This run uses the IHP SG13G2 PDK with a modified .lib file. The gates' delay, capacitance and power values were changed, so the results differ from those of the original IHP SG13G2. The other PDK files (.lef, .gds, wire RC) are unchanged.

$ cat config.mk
export PLATFORM = ihp-sg13g2
export DESIGN_NAME = traffic_light_monitor
export DESIGN_NICKNAME = d
export VERILOG_FILES = /design/src/rtl/traffic_pkg.sv /design/src/rtl/light_dir_checker.sv /design/src/rtl/traffic_light_monitor.sv
export SDC_FILE = /design/constraint.sdc
export NUM_CORES = 1
export LEC_CHECK = 0
export ABC_AREA = 1
export BUFFER_PORTS_ARGS = -buffer_cell sg13g2_buf_2
export CORE_ASPECT_RATIO = 0.8
export CORE_MARGIN = 20
export CORE_UTILIZATION = 55
export DETAILED_ROUTE_END_ITERATION = 8
export LIB_FILES = /design/modified/sg13g2_stdcell_typ_1p20V_25C.lib
export PLACE_DENSITY = 0.78
export SLEW_MARGIN = 20
export SYNTH_ARGS = -nofsm -noshare
export SYNTH_HDL_FRONTEND = slang
export SYNTH_HIERARCHICAL = 1
export SYNTH_SLANG_ARGS = --single-unit
$ cat constraint.sdc
create_clock -name clk -period 2.2 [get_ports clk]
set_clock_uncertainty 0.2 [all_clocks]
set_input_delay 0.11 -clock clk [delete_from_list [all_inputs] [get_ports clk]]
set_output_delay 0.11 -clock clk [all_outputs]
set_load 0.01 [all_outputs]
$ cat src/rtl/traffic_pkg.sv
// Shared light-code definitions for the traffic-light monitor.
// Codes are one-hot: bit2=red, bit1=yellow, bit0=green.
package traffic_pkg;

  typedef logic [2:0] light_t;

  localparam light_t LIGHT_RED    = 3'b100;
  localparam light_t LIGHT_YELLOW = 3'b010;
  localparam light_t LIGHT_GREEN  = 3'b001;

  function automatic logic is_legal_code(input light_t code);
    return (code == LIGHT_RED) || (code == LIGHT_YELLOW) || (code == LIGHT_GREEN);
  endfunction

  // Only the forward rotation red->green->yellow->red is allowed.
  function automatic logic legal_transition(input light_t from_code, input light_t to_code);
    return ((from_code == LIGHT_RED)    && (to_code == LIGHT_GREEN))  ||
           ((from_code == LIGHT_GREEN)  && (to_code == LIGHT_YELLOW)) ||
           ((from_code == LIGHT_YELLOW) && (to_code == LIGHT_RED));
  endfunction

endpackage

$ cat src/rtl/light_dir_checker.sv
// Per-direction tracker: previous code, dwell counter and completed-cycle counter.
// Reports this sample's encoding, sequence, timing and stuck failures combinationally.
module light_dir_checker
  import traffic_pkg::*;
#(
  parameter int MIN_GREEN  = 3,
  parameter int MIN_YELLOW = 1,
  parameter int MAX_HOLD   = 16,
  parameter int CNT_W      = 8
) (
  input  logic             clk,
  input  logic             rst_n,
  input  logic             clr,
  input  logic [2:0]       code,
  output logic             enc_fail,
  output logic             seq_fail,
  output logic             tim_fail,
  output logic             stuck_fail,
  output logic             active,
  output logic [CNT_W-1:0] cycles
);

  localparam int DW = $clog2(MAX_HOLD + 1);
  localparam logic [DW-1:0] MAX_HOLD_W   = DW'(MAX_HOLD);
  localparam logic [DW-1:0] MIN_GREEN_W  = DW'(MIN_GREEN);
  localparam logic [DW-1:0] MIN_YELLOW_W = DW'(MIN_YELLOW);
  localparam logic [DW-1:0] ONE_W        = DW'(1);
  localparam logic [CNT_W-1:0] CNT_MAX   = {CNT_W{1'b1}};
  localparam logic [CNT_W-1:0] CNT_ONE   = CNT_W'(1);

  light_t           prev_q, prev_d;
  logic [DW-1:0]    dwell_q, dwell_d;
  logic             valid_q, valid_d;
  logic [CNT_W-1:0] cycles_q, cycles_d;
  logic             code_ok;
  logic             rg_entry;

  always_comb begin
    prev_d     = prev_q;
    dwell_d    = dwell_q;
    valid_d    = valid_q;
    enc_fail   = 1'b0;
    seq_fail   = 1'b0;
    tim_fail   = 1'b0;
    stuck_fail = 1'b0;
    rg_entry   = 1'b0;
    code_ok    = is_legal_code(code);
    active     = code_ok && (code != LIGHT_RED);

    // An illegal code freezes tracking so the next legal code is judged against the last good one.
    if (!code_ok) begin
      enc_fail = 1'b1;
    end else if (!valid_q) begin
      valid_d = 1'b1;
      prev_d  = code;
      dwell_d = ONE_W;
    end else if (code == prev_q) begin
      if (dwell_q < MAX_HOLD_W) begin
        dwell_d    = dwell_q + ONE_W;
        stuck_fail = (dwell_d == MAX_HOLD_W);
      end
    end else begin
      seq_fail = !legal_transition(prev_q, code);
      tim_fail = ((prev_q == LIGHT_GREEN)  && (dwell_q < MIN_GREEN_W)) ||
                 ((prev_q == LIGHT_YELLOW) && (dwell_q < MIN_YELLOW_W));
      rg_entry = (prev_q == LIGHT_RED) && (code == LIGHT_GREEN);
      prev_d   = code;
      dwell_d  = ONE_W;
    end

    cycles_d = cycles_q;
    if (rg_entry) begin
      if (clr) begin
        cycles_d = CNT_ONE;
      end else if (cycles_q != CNT_MAX) begin
        cycles_d = cycles_q + CNT_ONE;
      end
    end else if (clr) begin
      cycles_d = '0;
    end
  end

  always_ff @(posedge clk or negedge rst_n) begin
    if (!rst_n) begin
      prev_q   <= LIGHT_RED;
      dwell_q  <= '0;
      valid_q  <= 1'b0;
      cycles_q <= '0;
    end else begin
      prev_q   <= prev_d;
      dwell_q  <= dwell_d;
      valid_q  <= valid_d;
      cycles_q <= cycles_d;
    end
  end

  assign cycles = cycles_q;

endmodule

$ cat src/rtl/traffic_light_monitor.sv
// Passive safety monitor for the ns/ew traffic-light outputs: sticky error flags,
// a one-cycle error pulse and per-direction completed-phase counters.
module traffic_light_monitor
  import traffic_pkg::*;
#(
  parameter int MIN_GREEN  = 3,
  parameter int MIN_YELLOW = 1,
  parameter int MAX_HOLD   = 16,
  parameter int CNT_W      = 8
) (
  input  logic             clk,
  input  logic             rst_n,
  input  logic             clr,
  input  logic [2:0]       ns,
  input  logic [2:0]       ew,
  output logic             err_encoding,
  output logic             err_conflict,
  output logic             err_sequence,
  output logic             err_timing,
  output logic             err_stuck,
  output logic             err_pulse,
  output logic [CNT_W-1:0] ns_cycles,
  output logic [CNT_W-1:0] ew_cycles
);

  logic ns_enc, ns_seq, ns_tim, ns_stuck, ns_active;
  logic ew_enc, ew_seq, ew_tim, ew_stuck, ew_active;

  logic fail_enc, fail_conf, fail_seq, fail_tim, fail_stuck, fail_any;

  logic enc_q, enc_d;
  logic conf_q, conf_d;
  logic seq_q, seq_d;
  logic tim_q, tim_d;
  logic stuck_q, stuck_d;
  logic pulse_q, pulse_d;

  light_dir_checker #(
    .MIN_GREEN (MIN_GREEN),
    .MIN_YELLOW(MIN_YELLOW),
    .MAX_HOLD  (MAX_HOLD),
    .CNT_W     (CNT_W)
  ) u_ns (
    .clk       (clk),
    .rst_n     (rst_n),
    .clr       (clr),
    .code      (ns),
    .enc_fail  (ns_enc),
    .seq_fail  (ns_seq),
    .tim_fail  (ns_tim),
    .stuck_fail(ns_stuck),
    .active    (ns_active),
    .cycles    (ns_cycles)
  );

  light_dir_checker #(
    .MIN_GREEN (MIN_GREEN),
    .MIN_YELLOW(MIN_YELLOW),
    .MAX_HOLD  (MAX_HOLD),
    .CNT_W     (CNT_W)
  ) u_ew (
    .clk       (clk),
    .rst_n     (rst_n),
    .clr       (clr),
    .code      (ew),
    .enc_fail  (ew_enc),
    .seq_fail  (ew_seq),
    .tim_fail  (ew_tim),
    .stuck_fail(ew_stuck),
    .active    (ew_active),
    .cycles    (ew_cycles)
  );

  // A fresh failure outranks clr so a violation coinciding with a clear is never lost.
  always_comb begin
    fail_enc   = ns_enc | ew_enc;
    fail_conf  = ns_active & ew_active;
    fail_seq   = ns_seq | ew_seq;
    fail_tim   = ns_tim | ew_tim;
    fail_stuck = ns_stuck | ew_stuck;
    fail_any   = fail_enc | fail_conf | fail_seq | fail_tim | fail_stuck;

    enc_d   = (enc_q   & ~clr) | fail_enc;
    conf_d  = (conf_q  & ~clr) | fail_conf;
    seq_d   = (seq_q   & ~clr) | fail_seq;
    tim_d   = (tim_q   & ~clr) | fail_tim;
    stuck_d = (stuck_q & ~clr) | fail_stuck;
    pulse_d = fail_any;
  end

  always_ff @(posedge clk or negedge rst_n) begin
    if (!rst_n) begin
      enc_q   <= 1'b0;
      conf_q  <= 1'b0;
      seq_q   <= 1'b0;
      tim_q   <= 1'b0;
      stuck_q <= 1'b0;
      pulse_q <= 1'b0;
    end else begin
      enc_q   <= enc_d;
      conf_q  <= conf_d;
      seq_q   <= seq_d;
      tim_q   <= tim_d;
      stuck_q <= stuck_d;
      pulse_q <= pulse_d;
    end
  end

  assign err_encoding = enc_q;
  assign err_conflict = conf_q;
  assign err_sequence = seq_q;
  assign err_timing   = tim_q;
  assign err_stuck    = stuck_q;
  assign err_pulse    = pulse_q;

endmodule

$ cat ihp-sg13g2_excerpts/config.mk
# Excerpt of ihp-sg13g2/config.mk
# A value set with ?= is a default, which the design's own settings replace.
export DONT_USE_CELLS += \
sg13g2_lgcp_1 \
sg13g2_sighold \
sg13g2_slgcp_1 \
sg13g2_dfrbp_2
export IO_PLACER_V ?= Metal2
export IO_PLACER_H ?= Metal3
export MIN_ROUTING_LAYER    ?= Metal2
export MAX_ROUTING_LAYER    ?= Metal5
$ cat ihp-sg13g2_excerpts/tech.lef
# Excerpt of ihp-sg13g2/lef/sg13g2_tech.lef
LAYER Metal1
  TYPE ROUTING ;
  DIRECTION HORIZONTAL ;
  PITCH 0.42 ;
  WIDTH 0.16 ;
END Metal1
LAYER Metal2
  TYPE ROUTING ;
  DIRECTION VERTICAL ;
  PITCH 0.48 ;
  WIDTH 0.20 ;
END Metal2
LAYER Metal3
  TYPE ROUTING ;
  DIRECTION HORIZONTAL ;
  PITCH 0.42 ;
  WIDTH 0.20 ;
END Metal3
LAYER Metal4
  TYPE ROUTING ;
  DIRECTION VERTICAL ;
  PITCH 0.48 ;
  WIDTH 0.20 ;
END Metal4
LAYER Metal5
  TYPE ROUTING ;
  DIRECTION HORIZONTAL ;
  PITCH 0.42 ;
  WIDTH 0.20 ;
END Metal5
# Excerpt of ihp-sg13g2/lef/sg13g2_stdcell.lef
SITE CoreSite
  CLASS CORE ;
  SIZE 0.48 BY 3.78 ;
END CoreSite
$ cat ihp-sg13g2_excerpts/setRC.tcl
# Excerpt of ihp-sg13g2/setRC.tcl
# Resistance in kohm and capacitance in pF, per um of wire. Final timing uses extracted values instead.
set_layer_rc -layer Metal2 -resistance 2.53519E-03 -capacitance 1.69121E-04
set_layer_rc -layer Metal3 -resistance 1.54329E-03 -capacitance 1.82832E-04
set_layer_rc -layer Metal4 -resistance 6.31424E-04 -capacitance 1.66454E-04
set_layer_rc -layer Metal5 -resistance 6.84051E-04 -capacitance 8.57431E-05
set_wire_rc -signal -resistance 2.07259E-03 -capacitance 1.73072E-04
set_wire_rc -clock -resistance 2.48603E-03 -capacitance 1.44812E-04
$ cat ihp-sg13g2_excerpts/modified/cells.lib
/* Modified .lib (not the original IHP SG13G2 values) */
/* An excerpt, not the whole library; the values are the modified ones that the flow read. It holds,
   for a selection of cell families, the type with the most total area after synthesis of run 1.
   Some cells of the worst setup path after layout of run 1 are included. Some of that path's arcs
   have their delay table, with only the index points near the path's slews and loads. Further
   tables are examples, with their first few index points only. Everything else is left out. */
/* /design/modified/sg13g2_stdcell_typ_1p20V_25C.lib (modified) */
library (sg13g2_stdcell_typ_1p20V_25C) {
  delay_model : table_lookup;
  capacitive_load_unit (1,pf);
  leakage_power_unit : "1pW";
  time_unit : "1ns";
  voltage_unit : "1V";
  input_threshold_pct_fall : 50;
  input_threshold_pct_rise : 50;
  nom_voltage : 1.2;
  output_threshold_pct_fall : 50;
  output_threshold_pct_rise : 50;
  slew_lower_threshold_pct_fall : 20;
  slew_lower_threshold_pct_rise : 20;
  slew_upper_threshold_pct_fall : 80;
  slew_upper_threshold_pct_rise : 80;
  power_lut_template (POWER_7x7ds1) {
    variable_1 : input_transition_time;
    variable_2 : total_output_net_capacitance;
  }
  lu_table_template (TIMING_DELAY_7x7ds1) {
    variable_1 : input_net_transition;
    variable_2 : total_output_net_capacitance;
  }
  power_lut_template (passive_POWER_7x1ds1) {
    variable_1 : input_transition_time;
  }
  cell (sg13g2_a21oi_1) {
    area : 9.072;
    cell_leakage_power : 133.938;
    pin (Y) {
      direction : "output";
      function : "!((A1*A2)+B1)";
      max_capacitance : 0.3;
      timing () {
        related_pin : "A1";
        timing_sense : negative_unate;
        timing_type : combinational;
        cell_rise (TIMING_DELAY_7x7ds1) {
          index_1 ("0.0186, 0.0966");
          index_2 ("0.001, 0.0234, 0.039");
          values ( \
            "0.0389355, 0.148323, 0.223051", \
            "0.0602977, 0.175264, 0.250344" \
          );
        }
      }
    }
    pin (A1) {
      direction : "input";
      capacitance : 0.00400851;
    }
    pin (A2) {
      direction : "input";
      capacitance : 0.00405582;
    }
    pin (B1) {
      direction : "input";
      capacitance : 0.00382813;
    }
  }
  cell (sg13g2_buf_2) {
    area : 9.072;
    pin (X) {
      direction : "output";
      function : "A";
      max_capacitance : 0.6;
      timing () {
        related_pin : "A";
        timing_sense : positive_unate;
        timing_type : combinational;
        cell_fall (TIMING_DELAY_7x7ds1) {
          index_1 ("0.0186, 0.0966, 0.174");
          index_2 ("0.001, 0.0468");
          values ( \
            "0.0415124, 0.0833462", \
            "0.0661835, 0.108901", \
            "0.0824038, 0.126417" \
          );
        }
      }
    }
    pin (A) {
      direction : "input";
      capacitance : 0.00264545;
    }
  }
  cell (sg13g2_dfrbpq_1) {
    area : 48.9888;
    cell_leakage_power : 730.038;
    pin (Q) {
      direction : "output";
      function : "IQ";
      max_capacitance : 0.3;
      timing () {
        related_pin : "CLK";
        timing_sense : non_unate;
        timing_type : rising_edge;
        cell_rise (TIMING_DELAY_7x7ds1) {
          index_1 ("0.0186, 0.0966");
          index_2 ("0.001, 0.0234, 0.039");
          values ( \
            "0.175069, 0.248143, 0.296657", \
            "0.217149, 0.290866, 0.33951" \
          );
        }
      }
    }
    pin (CLK) {
      direction : "input";
      capacitance : 0.00390525;
      internal_power () {
        rise_power (passive_POWER_7x1ds1) {
          index_1 ("0.0186, 0.0966");
          values ( \
            "0.0149132, 0.0143917" \
          );
        }
      }
    }
    pin (D) {
      direction : "input";
      capacitance : 0.00200166;
    }
    pin (RESET_B) {
      direction : "input";
      capacitance : 0.00717219;
    }
    ff (IQ,IQN) {
      clear : "RESET_B'";
      clocked_on : "CLK";
      next_state : "D";
    }
  }
  cell (sg13g2_inv_1) {
    area : 5.4432;
    cell_leakage_power : 124.116;
    pin (Y) {
      direction : "output";
      function : "!(A)";
      max_capacitance : 0.3;
      timing () {
        related_pin : "A";
        timing_sense : negative_unate;
        timing_type : combinational;
        cell_fall (TIMING_DELAY_7x7ds1) {
          index_1 ("0.0966, 0.174, 0.3294");
          index_2 ("0.001, 0.0234");
          values ( \
            "0.0305568, 0.0907445", \
            "0.0388132, 0.116959", \
            "0.0492554, 0.156187" \
          );
        }
      }
      internal_power () {
        related_pin : "A";
        rise_power (POWER_7x7ds1) {
          index_1 ("0.0186, 0.0966, 0.174");
          index_2 ("0.001, 0.0234");
          values ( \
            "0.00177649, 0.00228446", \
            "0.00177597, 0.00200169", \
            "0.00199064, 0.00193653" \
          );
        }
      }
    }
    pin (A) {
      direction : "input";
      capacitance : 0.00301082;
    }
  }
  cell (sg13g2_nand2_1) {
    area : 7.2576;
    pin (Y) {
      direction : "output";
      function : "!(A*B)";
      max_capacitance : 0.3;
      timing () {
        related_pin : "A";
        timing_sense : negative_unate;
        timing_type : combinational;
        cell_rise (TIMING_DELAY_7x7ds1) {
          index_1 ("0.0186, 0.0966");
          index_2 ("0.001, 0.0234");
          values ( \
            "0.0195375, 0.0746999", \
            "0.0375868, 0.111381" \
          );
        }
      }
    }
    pin (A) {
      direction : "input";
      capacitance : 0.0032611;
    }
    pin (B) {
      direction : "input";
      capacitance : 0.00336528;
    }
  }
  cell (sg13g2_nand3_1) {
    area : 9.072;
    cell_leakage_power : 131.649;
    pin (Y) {
      direction : "output";
      function : "!(A*B*C)";
      max_capacitance : 0.3;
      internal_power () {
        related_pin : "C";
        rise_power (POWER_7x7ds1) {
          index_1 ("0.0186, 0.0966, 0.174");
          index_2 ("0.001, 0.0234, 0.039");
          values ( \
            "0.00218867, 0.00219976, 0.00216289", \
            "0.00199109, 0.00210047, 0.00209507", \
            "0.00204682, 0.00204798, 0.00207756" \
          );
        }
      }
    }
    pin (A) {
      direction : "input";
      capacitance : 0.00325414;
    }
    pin (B) {
      direction : "input";
      capacitance : 0.00340072;
    }
    pin (C) {
      direction : "input";
      capacitance : 0.00336646;
    }
  }
  cell (sg13g2_nor2_1) {
    area : 7.2576;
    cell_leakage_power : 191.553;
    pin (Y) {
      direction : "output";
      function : "!(A+B)";
      max_capacitance : 0.3;
    }
    pin (A) {
      direction : "input";
      capacitance : 0.00337515;
    }
    pin (B) {
      direction : "input";
      capacitance : 0.00324016;
    }
  }
  cell (sg13g2_nor2_2) {
    area : 10.8864;
    pin (Y) {
      direction : "output";
      function : "!(A+B)";
      max_capacitance : 0.3;
      timing () {
        related_pin : "A";
        timing_sense : negative_unate;
        timing_type : combinational;
        cell_fall (TIMING_DELAY_7x7ds1) {
          index_1 ("0.174, 0.3294, 0.6408");
          index_2 ("0.001, 0.0234, 0.039");
          values ( \
            "0.0542565, 0.103018, 0.126491", \
            "0.0706444, 0.138063, 0.169193", \
            "0.0926745, 0.187919, 0.231904" \
          );
        }
      }
      timing () {
        related_pin : "B";
        timing_sense : negative_unate;
        timing_type : combinational;
        cell_fall (TIMING_DELAY_7x7ds1) {
          index_1 ("0.0186, 0.0966");
          index_2 ("0.0234, 0.039");
          values ( \
            "0.0409449, 0.0559472", \
            "0.0748628, 0.0941184" \
          );
        }
      }
    }
    pin (A) {
      direction : "input";
      capacitance : 0.00644169;
    }
    pin (B) {
      direction : "input";
      capacitance : 0.0062208;
    }
  }
  cell (sg13g2_nor3_2) {
    area : 16.3296;
    pin (Y) {
      direction : "output";
      function : "!(A+B+C)";
      max_capacitance : 0.6;
      timing () {
        related_pin : "B";
        timing_sense : negative_unate;
        timing_type : combinational;
        cell_rise (TIMING_DELAY_7x7ds1) {
          index_1 ("0.0186, 0.0966");
          index_2 ("0.001, 0.0468, 0.078");
          values ( \
            "0.0556399, 0.23168, 0.349715", \
            "0.0767495, 0.2567, 0.375201" \
          );
        }
      }
    }
    pin (A) {
      direction : "input";
      capacitance : 0.00639326;
    }
    pin (B) {
      direction : "input";
      capacitance : 0.0063845;
    }
    pin (C) {
      direction : "input";
      capacitance : 0.00618475;
    }
  }
  cell (sg13g2_o21ai_1) {
    area : 9.072;
    cell_leakage_power : 205.157;
    pin (Y) {
      direction : "output";
      function : "!((A1+A2)*B1)";
      max_capacitance : 0.3;
      timing () {
        related_pin : "A1";
        timing_sense : negative_unate;
        timing_type : combinational;
        cell_rise (TIMING_DELAY_7x7ds1) {
          index_1 ("0.0186, 0.0966");
          index_2 ("0.001, 0.0234, 0.039");
          values ( \
            "0.070852, 0.237045, 0.350843", \
            "0.101069, 0.271394, 0.385492" \
          );
        }
      }
    }
    pin (A1) {
      direction : "input";
      capacitance : 0.00354013;
    }
    pin (A2) {
      direction : "input";
      capacitance : 0.00350763;
    }
    pin (B1) {
      direction : "input";
      capacitance : 0.00337011;
    }
  }
  cell (sg13g2_or2_1) {
    area : 9.072;
    cell_leakage_power : 164.3;
    pin (X) {
      direction : "output";
      function : "(A+B)";
      max_capacitance : 0.3;
      timing () {
        related_pin : "A";
        timing_sense : positive_unate;
        timing_type : combinational;
        cell_rise (TIMING_DELAY_7x7ds1) {
          index_1 ("0.0186, 0.0966");
          index_2 ("0.001, 0.0234");
          values ( \
            "0.0349474, 0.0758514", \
            "0.0579888, 0.0992174" \
          );
        }
      }
    }
    pin (A) {
      direction : "input";
      capacitance : 0.00244406;
    }
    pin (B) {
      direction : "input";
      capacitance : 0.00227415;
    }
  }
  cell (sg13g2_xnor2_1) {
    area : 14.5152;
    cell_leakage_power : 356.424;
    pin (Y) {
      direction : "output";
      function : "!(A^B)";
      max_capacitance : 0.3;
      timing () {
        related_pin : "A";
        timing_sense : non_unate;
        timing_type : combinational;
        cell_rise (TIMING_DELAY_7x7ds1) {
          index_1 ("0.0186, 0.0966, 0.174");
          index_2 ("0.001, 0.0234");
          values ( \
            "0.0543961, 0.186415", \
            "0.0819378, 0.218583", \
            "0.0990472, 0.246367" \
          );
        }
      }
    }
    pin (A) {
      direction : "input";
      capacitance : 0.00770185;
    }
    pin (B) {
      direction : "input";
      capacitance : 0.00697098;
    }
  }
}
Results with the modified .lib:
# After elaboration in Yosys (flattened, before gate mapping)
# Index checks and enable logic that the tools add are counted.
# classes
addsub	4
multipliers	0
n_div	0
magnitude_cmp	6
eq_ne	24
shifts	0
mux	45
n_bitwise	20
reduce_logical	34
# op_table
cell	count
2-to-1 mux 8 bit	7
2-to-1 mux 5 bit	6
2-to-1 mux 1 bit	28
adder 8 x 1 -> 8 bit (second input constant)	2
inequality test 8 bit (second input constant)	2
bitwise OR 1 bit	13
== test 3 x 1 -> 1 bit (second input constant)	4
== test 3 x 2 -> 1 bit (second input constant)	4
== test 3 bit (second input constant)	4
logical AND 1 bit	12
2-to-1 mux 3 bit	4
inequality test 3 bit (second input constant)	4
AND reduction 2 bit	6
adder 5 x 1 -> 5 bit (second input constant)	2
== test 5 bit (second input constant)	2
logical OR 1 bit	10
< comparator 5 x 1 -> 1 bit (second input constant)	2
< comparator 5 x 2 -> 1 bit (second input constant)	2
< comparator 5 bit (second input constant)	2
nonzero test 2 bit	4
bitwise AND 1 bit	6
== test 3 bit	2
inequality test 2 bit (second input constant)	2
zero test 1 bit	2
NOT 1 bit	1
# word_totals
register_bits	40
latchBits	0
mem_bits_rw	0
mem_bits_ro	0
inputBits	9
output_inout_bits	22
elab_cells	147
memories	0

# Logic depth before layout (Yosys ltp)
# Gate-level depths: netlist of run 1.
# depth
depth_word	12
ltp_mapped	11
depth_no_buf	11

# Hierarchy
# Netlist of run 1, hierarchy kept.
# modules_own_cells
mod	instances	cells_per_inst	area_per_inst_um2	seq_area_each_um2
light_dir_checker	2	129	1763.5	832.8
traffic_light_monitor	1	24	446.3	293.9

# Worst setup path before layout of run 1
# Ideal clock, no wire load.
# synth_timing
path_type	reg-to-reg
from	register u_ew.cycles_q[1], in the netlist u_ew/cycles[1]
to	register u_ew.cycles_q[5], in the netlist u_ew/cycles[5]
setup_time_ns	0.132
arrival_time_ns	0.784
t_required_ns	1.868
path_slack_ns	1.084
stages_incl_launch_ff	7
path_buffers	0
period_less_slack_ns	1.116
path_cell_list	dfrbpq_1 > nand3_1 > nor3_2 > nand4_1 > nand2_2 > nand3_1 > nand2_1
# synth_via
elab_chain_cells	4
elab_cells_between_ends	7
cone_classes	1 x add/sub; 1 x eq/ne; 3 x mux; 2 x reduce/logical
# synth_lines
element	line_no	source
start, declared	light_dir_checker.sv:34	logic [CNT_W-1:0] cycles_q, cycles_d;
start signal, assigned	light_dir_checker.sv:93	cycles_q <= cycles_d;
adder 8 x 1 -> 8 bit	light_dir_checker.sv:76	cycles_d = cycles_q + CNT_ONE;
2-to-1 mux 8 bit	light_dir_checker.sv:75	end else if (cycles_q != CNT_MAX) begin
2-to-1 mux 8 bit	light_dir_checker.sv:73	if (clr) begin
2-to-1 mux 8 bit	light_dir_checker.sv:72	if (rg_entry) begin
# Parallel ways exist; a longest one is shown, timed or not. The select of a mux whose other input is x is not followed.
# A chain may end at the register's enable or synchronous reset.

# Final worst setup path of run 1
# layout_timing
from	input ns[1]
to	register pulse_q, in the netlist err_pulse
# layout_via
elab_cells_between_ends	33
cone_classes	5 x eq/ne; 10 x mux; 9 x bitwise; 9 x reduce/logical
# layout_rtl
element	line_no	source
start, declared	traffic_light_monitor.sv:14	input logic [2:0] ns,
== test 3 bit / == test 3 x 2 -> 1 bit (equally long branches)	traffic_pkg.sv:12	return (code == LIGHT_RED) || (code == LIGHT_YELLOW) || (code == LIGHT_GREEN);
logical OR 1 bit	traffic_pkg.sv:12	
logical OR 1 bit (*)	traffic_pkg.sv:12	
2-to-1 mux 1 bit (*)	light_dir_checker.sv:51	if (!code_ok) begin
via ns_enc	traffic_light_monitor.sv:26	logic ns_enc, ns_seq, ns_tim, ns_stuck, ns_active;
bitwise OR 1 bit (*)	traffic_light_monitor.sv:76	fail_enc = ns_enc | ew_enc;
bitwise OR 1 bit (*) (4 in a row)	traffic_light_monitor.sv:81	fail_any = fail_enc | fail_conf | fail_seq | fail_tim | fail_stuck;
via fail_any	traffic_light_monitor.sv:29	logic fail_enc, fail_conf, fail_seq, fail_tim, fail_stuck, fail_any;
end signal, assigned	traffic_light_monitor.sv:105	pulse_q <= pulse_d;
end, declared	traffic_light_monitor.sv:36	logic pulse_q, pulse_d;
# The timed path passes the listed nets; every way through them passes the cells marked *.

# Use of the excerpt's cells after synthesis of run 1
# synth_cells_by_type
cell	count	total_area_um2
dfrbpq_1	40	1959.6
nand3_1	44	399.2
nand2_1	47	341.1
inv_1	40	217.7
nor2_1	27	196.0
nor2_2	10	108.9
o21ai_1	11	99.8
a21oi_1	8	72.6
nor3_2	4	65.3
xnor2_1	2	29.0
or2_1	2	18.1
types not in the excerpt (11)	47	466.1
all cells	282	3973.4

# Slew, load and delay along the final worst setup path of run 1
# Extracted parasitics: loads include the wires, and delays are computed at the effective capacitance, not at the whole load.
# layout_path_start
path_type	input-to-reg
input_arrival_ns	0.1100
# layout_path_arcs
cell	arc	edges	wire_delay_in_ns	input_slew_ns	load_pF	arc_delay_ns
dlygate4sd3_1	A to X	fall to fall	0.0000	0.0000	0.0031	0.2420
buf_2	A to X	fall to fall	0.0000	0.0253	0.0323	0.0720
nor3_2	B to Y	fall to rise	0.0005	0.0418	0.0187	0.1304
inv_1	A to Y	rise to fall	0.0002	0.1268	0.0092	0.0582
nand2_1	A to Y	fall to rise	0.0001	0.0410	0.0076	0.0425
nor2_2	B to Y	rise to fall	0.0000	0.0481	0.0374	0.0683
inv_1	A to Y	fall to rise	0.0006	0.0686	0.0081	0.0446
nand3_1	A to Y	rise to fall	0.0000	0.0371	0.0087	0.0842
nor4_1	D to Y	fall to rise	0.0001	0.0819	0.0100	0.1720
nor2_2	A to Y	rise to fall	0.0002	0.1912	0.0070	0.0697
nor2b_1	B_N to Y	fall to fall	0.0000	0.0446	0.0043	0.0671
nand2_1	A to Y	fall to rise	0.0000	0.0237	0.0026	0.0248
# layout_path_end
arrival_time_ns	1.1875
t_required_ns	2.0224
path_slack_ns	0.8349

Results with the modified .lib:
==> results of run 1 <==
[Yosys cell counts]
cell	count
nand2_1	47
nand3_1	44
dfrbpq_1	40
inv_1	40
nor2_1	27
o21ai_1	11
nand2b_1	10
nor2_2	10
a21oi_1	8
inv_2	6
nor3_1	6
nor2b_1	5
a22oi_1	4
nand4_1	4
nor3_2	4
nor4_1	4
a21o_1	2
nand2_2	2
nor2b_2	2
or2_1	2
xnor2_1	2
xor2_1	2
[stage by stage]
stage	worst slack (ns)	util (%)
4_1_cts	0.8351	66.15
2_1_floorplan	1.084	-
3_5_place_dp	0.9388	63.26
5_1_grt	0.7528	66.15
3_3_place_gp	0.9339	63.26
6_report	0.8349	66.15
[final cells by class]
cell class | instances | share of cell area (%)
inverter | 46 | 5.816
timing repair buffer | 41 | 8.643
multi-input combinational | 196 | 39.01
sequential | 40 | 43.62
clock buffer | 9 | 2.908
[cells by family (layout without fill, tap and decap cells)]
group / Yosys count / count (layout) / synth area share, %
AND/OR/NAND/NOR: 167 / 167 / 36.58
flip-flops: 40 / 40 / 49.32
AO/OA/AOI/OAI: 25 / 25 / 6.069
buffers and inverters: 46 / 96 / 6.576
XOR/XNOR: 4 / 4 / 1.461
[registers in the layout (all words and copies together) (netlist names)]
signal	count
err_conflict	1
err_encoding	1
err_pulse	1
err_sequence	1
err_stuck	1
err_timing	1
u_ew/cycles	8
u_ew/dwell_q	5
u_ew/prev_q	3
u_ew/valid_q	1
u_ns/cycles	8
u_ns/dwell_q	5
u_ns/prev_q	3
u_ns/valid_q	1
[critical path: cells and delay by family]
family	cells	cell delay, ns
simple gates	8	0.65
buf+inv	4	0.41
[routing by layer]
layer	vias up	global-route usage, %
Metal5	-	0
Metal2	807	15.41
Metal1	1046	-
Metal4	0	0
Metal3	12	9.381
[layout by cell type, fill, tap and decap left out]
master | Yosys | routed
a21o_1 | 2 | 2
inv_2 | 6 | 6
inv_1 | 40 | 40
buf_4 | 0 | 9
nand4_1 | 4 | 4
a21oi_1 | 8 | 8
xor2_1 | 2 | 2
nand2b_1 | 10 | 10
nor2b_2 | 2 | 2
nor4_1 | 4 | 4
dlygate4sd3_1 | 0 | 4
dfrbpq_1 | 40 | 40
nor3_1 | 6 | 6
o21ai_1 | 11 | 11
buf_2 | 0 | 30
nor2b_1 | 5 | 5
or2_1 | 2 | 2
nand2_2 | 2 | 2
buf_1 | 0 | 7
nor3_2 | 4 | 4
a22oi_1 | 4 | 4
nor2_2 | 10 | 10
nand3_1 | 44 | 44
nor2_1 | 27 | 27
nand2_1 | 47 | 47
xnor2_1 | 2 | 2
[where the power goes]
group          switching (uW)  internal [uW]  total [uW]
logic                     130            113         243
clock network             190            154         344
registers                39.2           1420        1460
total                     359           1690        2050
[worst paths after layout]
check                      slack [ns]        endpoint            from  cells past startpoint
max                              0.83       err_pulse           ns[1]                     12
max reg2reg                      0.96  u_ns/cycles[4]  u_ns/cycles[1]                      6
min reg2reg                      0.12    err_encoding    err_encoding                      2
min in group asynchronous        0.18  u_ew/cycles[5]           rst_n                      2
max in group asynchronous        1.17  u_ns/cycles[3]           rst_n                      4
min                             0.004  u_ew/prev_q[2]           ew[0]                      3
[what timing repair did]
| item | in CTS | in global routing |
|---|---|---|
| setup buffers | 0 | 0 |
| setup endpoints to repair | 0 | 0 |
| resized for setup | 0 | 0 |
| hold buffers | 4 | 0 |
| endpoints found under the hold margin | 10 | 0 |
==> metrics, run 1 <==
result of the run finished, final reports clean; count of placed standard cells including taps 319; Final Hold Vio Count 0; sum of Metal4 wire segment lengths after detailed routing 35 um; synthesis warning total 5; worst-path maximum fanout 6; wire length on Metal2 3.734 mm; source-to-sink clock delay at the later pin of the worst-skew pair 0.15 ns; deepest clock path buffer count 2; area share of the largest cell type after synthesis 49.32%; row cnt 19; kind of critical path in2reg; TritonCTS clock tree built; global-route wire length before repair 10.84 mm; via count of the first global-routing pass 1917; core region area 6791 um2; minimum clock period 1.365 ns; initial core utilization 58.51%; final number of setup-violating endpoints 0; Remaining DRCs 0; PnR Total Power 2047 uW; top routing layer in use Metal4; pins over their fanout limit 0; average wire per standard cell 20.12 um; area post-placement 4297 um2; final wirelength 6.680 mm; Synth Cell Area 3974 um2; category of the worst setup path capture point register; well tap count 0; Synth Register Bits 40; placer congestion estimate 0.4697; final max-slew violation count 0; post-route design area 4492 um2; number of standard cells in the final layout excluding fillers 332; aggregate global-route resource usage 6.039%; number of antenna violations at the first check in global routing 0; RSZ-0062 raised after global routing false; total area of sequential cells 1960 um2; average size of a mapped cell 14.09 um2; multi-input gate area in the final layout 1753 um2; count of distinct cell types in the synthesized netlist 22; overall die area 15670 um2; antenna cell count 0; reported max-cap violation count 0; worst-case vdd ir drop 7168 uV; required time at the endpoint of the critical path 2.02 ns; Root Driver buf_4; power per cell area 455.7 nW/um2; number of levels in the clock H-tree 3; cell-by-cell listing of the critical path dlygate4sd3_1 > buf_2 > nor3_2 > inv_1 > nand2_1 > nor2_2 > inv_1 > nand3_1 > nor4_1 > nor2_2 > nor2b_1 > nand2_1; final global-route overflow total 0; top achievable clock speed 732.5 MHz; synthesized instance count 282; antenna-violating nets left 0; post-synthesis net count 291; hpwl dp 5.262 mm; Critical Path Max Stage Delay 0.24 ns; worst path arrival time 1.19 ns; # IOs 31; wire length on Metal3 2.911 mm; type of the most critical hold path in2reg; pin count of the biggest net entering global routing 9; leading cell types by total area after synthesis dfrbpq_1 (49%), nand3_1 (10%), nand2_1 (8.6%), inv_1 (5.5%), nor2_1 (4.9%); leakage power of the design 0.2579 uW; clock sinks 40; vias after detailed routing 1865; relative slew slack 91.36%; largest area contributor in the synthesized netlist dfrbpq_1; # fillers 342; Clock Pin Slew Worst Setup and Hold Paths 0.03 ns; Final Cycle Share 62.05%; number of buffers created by CTS 9; # nets final 343; per-cell via count in the routed design 5.617; startpoint types input pin; Crit-path slowest cell dlygate4sd3_1; Worst Max-Slew Pin Slew 0.2166 ns; iteration-0 DRC count of the detailed router 104; Die Span Y 116.0 um; setup tns final 0 ns; sequential fraction of the synthesis area 49.32%; share of cells above drive strength 1 18.98%; Die Span X 135.0 um; count of buffers from port buffering 30; DR pass1 iterations 4; synthesis-to-finish area growth 13.06%; worst hold margin 0.003755 ns
Power figures use the tool's default switching activity.
==> run 2: changes to the inputs <==
clock period = 1.4 ns   (was 2.2 ns; I/O delays follow)
Results with the modified .lib:
==> run 2 against run 1 <==
Effect of this change:
- hold slack better by 0.019 ns
- clock-buffer cell count is the same
- final area increased by 1.7%
- clock power rose by 55%
- routed wire length up 4.5%
- flip-flop and latch count is the same
- setup slack worse by 0.74 ns
- cell count is 1.2% higher
- critical path type unchanged
- critical endpoint unchanged
- highest routed layer unchanged
==> metrics, run 2 (synthesis results as in run 1) <==
clock sinks 40 (unchanged); setup tns final 0 ns (unchanged); post-route design area 4570 um2 (+1.7%); well tap count 0 (unchanged); final global-route overflow total 0 (unchanged); core region area 6791 um2 (unchanged); Metal4 global-route usage 0% (unchanged); antenna-violating nets left 0 (unchanged); Metal3 usage 10.57% (+1.2 points); worst hold margin 0.02280 ns (+0.01905 ns); # nets final 347 (+1.2%); Crit-path slowest cell dlygate4sd3_1; pins over their fanout limit 0 (unchanged); leakage power of the design 0.2490 uW (-3.4%); kind of critical path in2reg; source-to-sink clock delay at the later pin of the worst-skew pair 0.15 ns (about the same); iteration-0 DRC count of the detailed router 87 (-16%); required time at the endpoint of the critical path 1.22 ns (-0.80 ns); RSZ-0062 raised after global routing false; startpoint types input pin; cell-by-cell listing of the critical path dlygate4sd3_1 > buf_2 > nor3_2 > inv_1 > nand2_1 > nor2_2 > inv_1 > nand3_1 > nor4_2 > nor2_2 > nor2b_1 > nand2_1; average wire per standard cell 20.77 um (+3.2%); Die Span X 135.0 um (unchanged); count of buffers from port buffering 30 (unchanged); # Post-CTS Setup Buffers 0 (unchanged); Metal2 Resource Use GR 15.85% (+0.44 points); TritonCTS clock tree built; Final Cycle Share 93.57%; top achievable clock speed 763.4 MHz; per-cell via count in the routed design 5.783 (+2.9%); Remaining DRCs 0 (unchanged); Die Span Y 116.0 um (unchanged); wire length on Metal2 3.823 mm (+2.4%); worst path arrival time 1.13 ns (-0.06 ns); power per cell area 705.1 nW/um2 (+55%); Critical Path Max Stage Delay 0.24 ns (about the same); pin count of the biggest net entering global routing 9 (unchanged); final worst setup slack 0.09008 ns (-0.7448 ns); number of buffers created by CTS 9 (unchanged); Root Driver buf_4; worst-case vdd ir drop 4619 uV (-36%); relative slew slack 90.61% (-0.75 points); Worst Max-Slew Pin Slew 0.2354 ns (+0.01884 ns); final wirelength 6.978 mm (+4.5%); reported max-cap violation count 0 (unchanged); minimum clock period 1.310 ns; synthesis-to-finish area growth 15.02%; vias after detailed routing 1943 (+4.2%); Clock Pin Slew Worst Setup and Hold Paths 0.03 ns (about the same); global-route wire length before repair 11.66 mm (+7.6%); category of the worst setup path capture point register; DR pass1 iterations 4 (unchanged); result of the run finished, final reports clean; via count of the first global-routing pass 2003 (+4.5%); post-placement worst setup slack 0.1469 ns (-0.7919 ns); final number of setup-violating endpoints 0 (unchanged); hpwl dp 5.431 mm (+3.2%); PnR Total Power 3223 uW (+57%); commonest cells after routing, fill and taps aside nand2_1 (47), nand3_1 (44), inv_1 (40), dfrbpq_1 (40), buf_2 (31); number of antenna violations at the first check in global routing 0 (unchanged); most common library cell in the layout ignoring fill and taps nand2_1; sum of Metal4 wire segment lengths after detailed routing 81 um (+130%); # IOs 31 (unchanged); type of the most critical hold path in2reg; final max-slew violation count 0 (unchanged); worst-path maximum fanout 6 (unchanged); layer carrying the most global-route usage Metal2; Final Hold Vio Count 0 (unchanged); antenna cell count 0 (unchanged); row cnt 19 (unchanged); overall die area 15670 um2 (unchanged); share of cells above drive strength 1 19.35% (+0.37 points); deepest clock path buffer count 2 (unchanged); area post-placement 4298 um2 (about the same); initial core utilization 58.51% (unchanged); aggregate global-route resource usage 6.472% (+0.43 points); wire length on Metal3 3.072 mm (+5.5%); placer congestion estimate 0.4697 (unchanged); number of levels in the clock H-tree 3 (unchanged)
-- run 2: layer usage --
metal	share of wire, %	vias to the layer above
Metal5	0	-
Metal4	1.2	0
Metal3	44	16
Metal2	55	870
Metal1	-	1057
-- run 2: what timing repair did --
action / in CTS / in global routing
hold endpoints to repair: 22 / 0
endpoints found under the setup margin: 0 / 2
hold buffers: 8 / 0
gates resized for setup: 0 / 1
-- run 2: final cells by class --
type | count | area [um2]
Clock buffer | 9 | 130.6
Multi-Input combinational cell | 196 | 1764
Fill cell | 352 | 2221
Timing Repair Buffer | 45 | 455.4
Inverter | 46 | 261.3
Sequential cell | 40 | 1960
-- run 2: final timing paths --
path	startpoint	to	slack [ns]	depth (start not counted)
max	ns[1]	err_pulse	0.09	12
min	ew[2]	u_ew/prev_q[0]	0.02	6
max reg2reg	u_ew/prev_q[2]	u_ew/cycles[1]	0.11	7
min reg2reg	err_encoding	err_encoding	0.12	2
max in group asynchronous	rst_n	u_ns/dwell_q[1]	0.52	4
min in group asynchronous	rst_n	u_ew/dwell_q[3]	0.16	2
-- run 2: through the flow --
stage	std cells	utilization, %
after floorplan	282	-
final	336	67.30
after global placement	319	63.29
after global routing	336	67.30
after CTS	336	67.14
after detailed placement	319	63.29
-- run 2: critical path, delay by kind of cell --
kind,cells,cell delay (ns)
AND/OR/NAND/NOR,8,0.63
buffers and inverters,4,0.42
-- run 2: report_power, final --
part	internal (uW)	switching, uW	total (uW)
registers	2230	64.1	2300
logic	184	208	392
clock network	242	291	534
==> run 3: changes to the inputs <==
CORE_UTILIZATION = 59   (was 55)
CTS_BUF_LIST = sg13g2_buf_2   (was unset)
PLACE_DENSITY = 0.83   (was 0.78)
SYNTH_HIERARCHICAL = unset   (was 1)
Results with the modified .lib:
==> run 3 against run 2 <==
Effect of this change:
- setup slack gained 0.034 ns
- flip-flop and latch count did not move
- area after synthesis rose by 3.1%
- critical path type is now reg2reg
- largest power group unchanged
- highest routed layer unchanged
==> metrics, run 3 <==
result of the run finished, final reports clean; Die Span X 133.2 um (-1.4%); worst path arrival time 1.11 ns (-0.02 ns); count leader, synth nand2_1; deepest clock path buffer count 2 (unchanged); Worst Max-Slew Pin Slew 0.1970 ns (-0.03843 ns); layer carrying the most global-route usage Metal2; Buf/Inv on CP 0 (-4); xor and xnor fraction of the mapped netlist area 1.063% (-0.40 points); row cnt 19 (unchanged); Clock Pin Slew Worst Setup and Hold Paths 0.05 ns (+0.02 ns); RSZ-0062 raised after global routing false; aggregate global-route resource usage 6.973% (+0.50 points); final max-slew violation count 0 (unchanged); simple-gate share of the synthesized area 40.70% (+4.1 points); Die Span Y 114.5 um (-1.3%); clock sinks 40 (unchanged); minimum clock period 1.276 ns (-0.03409 ns); source-to-sink clock delay at the later pin of the worst-skew pair 0.17 ns (+0.02 ns); Critical Path Max Stage Delay 0.28 ns (+0.04 ns); cell-by-cell listing of the critical path nand2_1 > nand2_1 > nand2_1 > nor3_1 > nand3_1 > nand2_1 > nor2_1 > nand2_1; average wire per standard cell 20.34 um (-2.0%); DR pass1 iterations 4 (unchanged); # IOs 31 (unchanged); dominant combinational cell family by area after synthesis simple AND/OR/NAND/NOR gates; setup tns final 0 ns (unchanged); reg-to-reg critical path endpoint err_pulse; source of the worst hold timing path ew[2]; Root Driver buf_2; Synth Register Bits 40 (unchanged); number of levels in the clock H-tree 3 (unchanged); overall die area 15250 um2 (-2.6%); Min-Delay Endpoint u_ew.cycles[0]; initial core utilization 61.58% (+3.1 points); via count of the first global-routing pass 2092 (+4.4%); most common library cell in the layout ignoring fill and taps nand2_1; core region area 6653 um2 (-2.0%); final number of setup-violating endpoints 0 (unchanged); startpoint types register; power per cell area 672.0 nW/um2 (-4.7%); hpwl dp 5.578 mm (+2.7%); pin count of the biggest net entering global routing 9 (unchanged); Crit-path slowest cell dfrbpq_1; vias after detailed routing 2043 (+5.1%); kind of critical path reg2reg; post-cts gate resize count 0 (unchanged); well tap count 0 (unchanged); worst-path maximum fanout 6 (unchanged); leading cell types by total area after synthesis dfrbpq_1 (48%), nand2_1 (16%), nand3_1 (6.9%), inv_1 (3.9%), nor2_1 (3.5%); type of the most critical hold path in2reg; worst-case vdd ir drop 8126 uV (+76%); number of antenna violations at the first check in global routing 0 (unchanged); hold path depth 6 (unchanged); placer congestion estimate 0.4894 (+4.2%); commonest cells after routing, fill and taps aside nand2_1 (88), buf_2 (41), dfrbpq_1 (40); Metal4 global-route usage 0% (unchanged); synthesized instance count 296 (+5.0%); # nets final 364 (+4.9%); antenna-violating nets left 0 (unchanged); Primary FF master, synth dfrbpq_1; most prevalent standard cell on the critical path nand2_1; count of buffers from port buffering 30 (unchanged); most frequent cells after synthesis nand2_1 (88), dfrbpq_1 (40), nand3_1 (31), inv_1 (29), nor2_1 (20); iteration-0 DRC count of the detailed router 124 (+43%); register-to-register path setup slack 0.12 ns (about the same); sequential fraction of the synthesis area 47.83% (-1.5 points); leakage power of the design 0.2308 uW (-7.3%); Final Hold Vio Count 0 (unchanged); r2r worst-path depth 8 (+1); Final Cycle Share 91.13% (-2.4 points); Remaining DRCs 0 (unchanged); pins over their fanout limit 0 (unchanged); Synth Cell Area 4097 um2 (+3.1%); global-route wire length before repair 11.94 mm (+2.4%); average size of a mapped cell 13.84 um2 (-1.8%); relative slew slack 92.14% (+1.5 points); per-cell via count in the routed design 5.788 (about the same); reported max-cap violation count 0 (unchanged); required time at the endpoint of the critical path 1.23 ns (about the same); largest area contributor in the synthesized netlist dfrbpq_1; top achievable clock speed 783.8 MHz (+2.7%); synthesis-to-finish area growth 13.42%; final wirelength 7.181 mm (+2.9%); count of distinct cell types in the synthesized netlist 26 (+18%); Metal2 Resource Use GR 18.72% (+2.9 points); Worst path top cell family by delay simple AND/OR/NAND/NOR gates; share of cells above drive strength 1 17.56% (-1.8 points); antenna cell count 0 (unchanged); mux share of post-synthesis cell area 0% (unchanged); Compound-Gate Fraction of Synth Area 5.977% (-0.092 points); final global-route overflow total 0 (unchanged); worst hold margin 0.01879 ns (-0.004015 ns); Metal3 usage 10.41% (-0.16 points); TritonCTS clock tree built; synthesis warning total 1 (-4); number of buffers created by CTS 9 (unchanged); area share of the largest cell type after synthesis 47.83% (-1.5 points); post-synthesis net count 305 (+4.8%); category of the worst setup path capture point register; startpoint of the most critical register-to-register path u_ns.prev_q[1]
## run 3: cells by family after synthesis
family | count (synthesis)
simple gates | 196
flops | 40
buf+inv | 32
compound gates | 25
xor+xnor | 3
## run 3: cell type report
cell class | count | area [um2]
Sequential cell | 40 | 1960
Inverter | 30 | 165.1
Multi-Input combinational cell | 224 | 1956
Fill cell | 334 | 2007
Clock buffer | 9 | 81.65
Timing Repair Buffer | 50 | 484.4
## run 3: report_power, final
part / switching, uW / internal (uW) / total [uW]
sequential: 77.2 / 2240 / 2310
combinational: 219 / 174 / 393
clock: 285 / 132 / 417
total: 581 / 2540 / 3120
## run 3: what timing repair did
item / in CTS / in global routing
hold buffers: 7 / 0
endpoints found under the hold margin: 21 / 0
setup endpoints to repair: 0 / 6
setup buffers: 0 / 1
## run 3: per-stage QoR
stage | utilization, % | instances | setup WS (ns) | power (uW) | cell area [um2]
final | 69.84 | 353 | 0.1242 | 3122 | 4647
after global routing | 69.84 | 353 | 0.02612 | 3225 | 4647
after CTS | 69.73 | 352 | 0.1034 | 3128 | 4639
after detailed placement | 66.78 | 336 | 0.1313 | 2718 | 4443
after global placement | 66.78 | 336 | 0.1784 | 2705 | 4443
after floorplan | - | 296 | 0.2430 | 2594 | 4097
## run 3: metal layers
layer | up-vias | wire (um)
Metal5 | - | 0
Metal4 | 0 | 160
Metal3 | 37 | 3085
Metal2 | 906 | 3935
Metal1 | 1100 | -
## run 3: worst max-delay path by stage
stage,slack (ns),start,to,cells past startpoint
finish,0.12,u_ns.prev_q[1],err_pulse,8
global route,0.03,u_ns.prev_q[1],u_ns.dwell_q[4],8
CTS,0.10,u_ew.cycles[0],u_ew.cycles[6],8
detailed placement,0.13,u_ew.cycles[0],u_ew.cycles[6],8
global placement,0.18,u_ew.cycles[0],u_ew.cycles[3],8
floorplan,0.24,u_ew.cycles[0],u_ew.cycles[4],8
## run 3: worst register-to-register path: cells and delay by family (launching register included)
kind             cells  stage delay [ns]
flip-flops           1             0.28
AND/OR/NAND/NOR      8             0.67
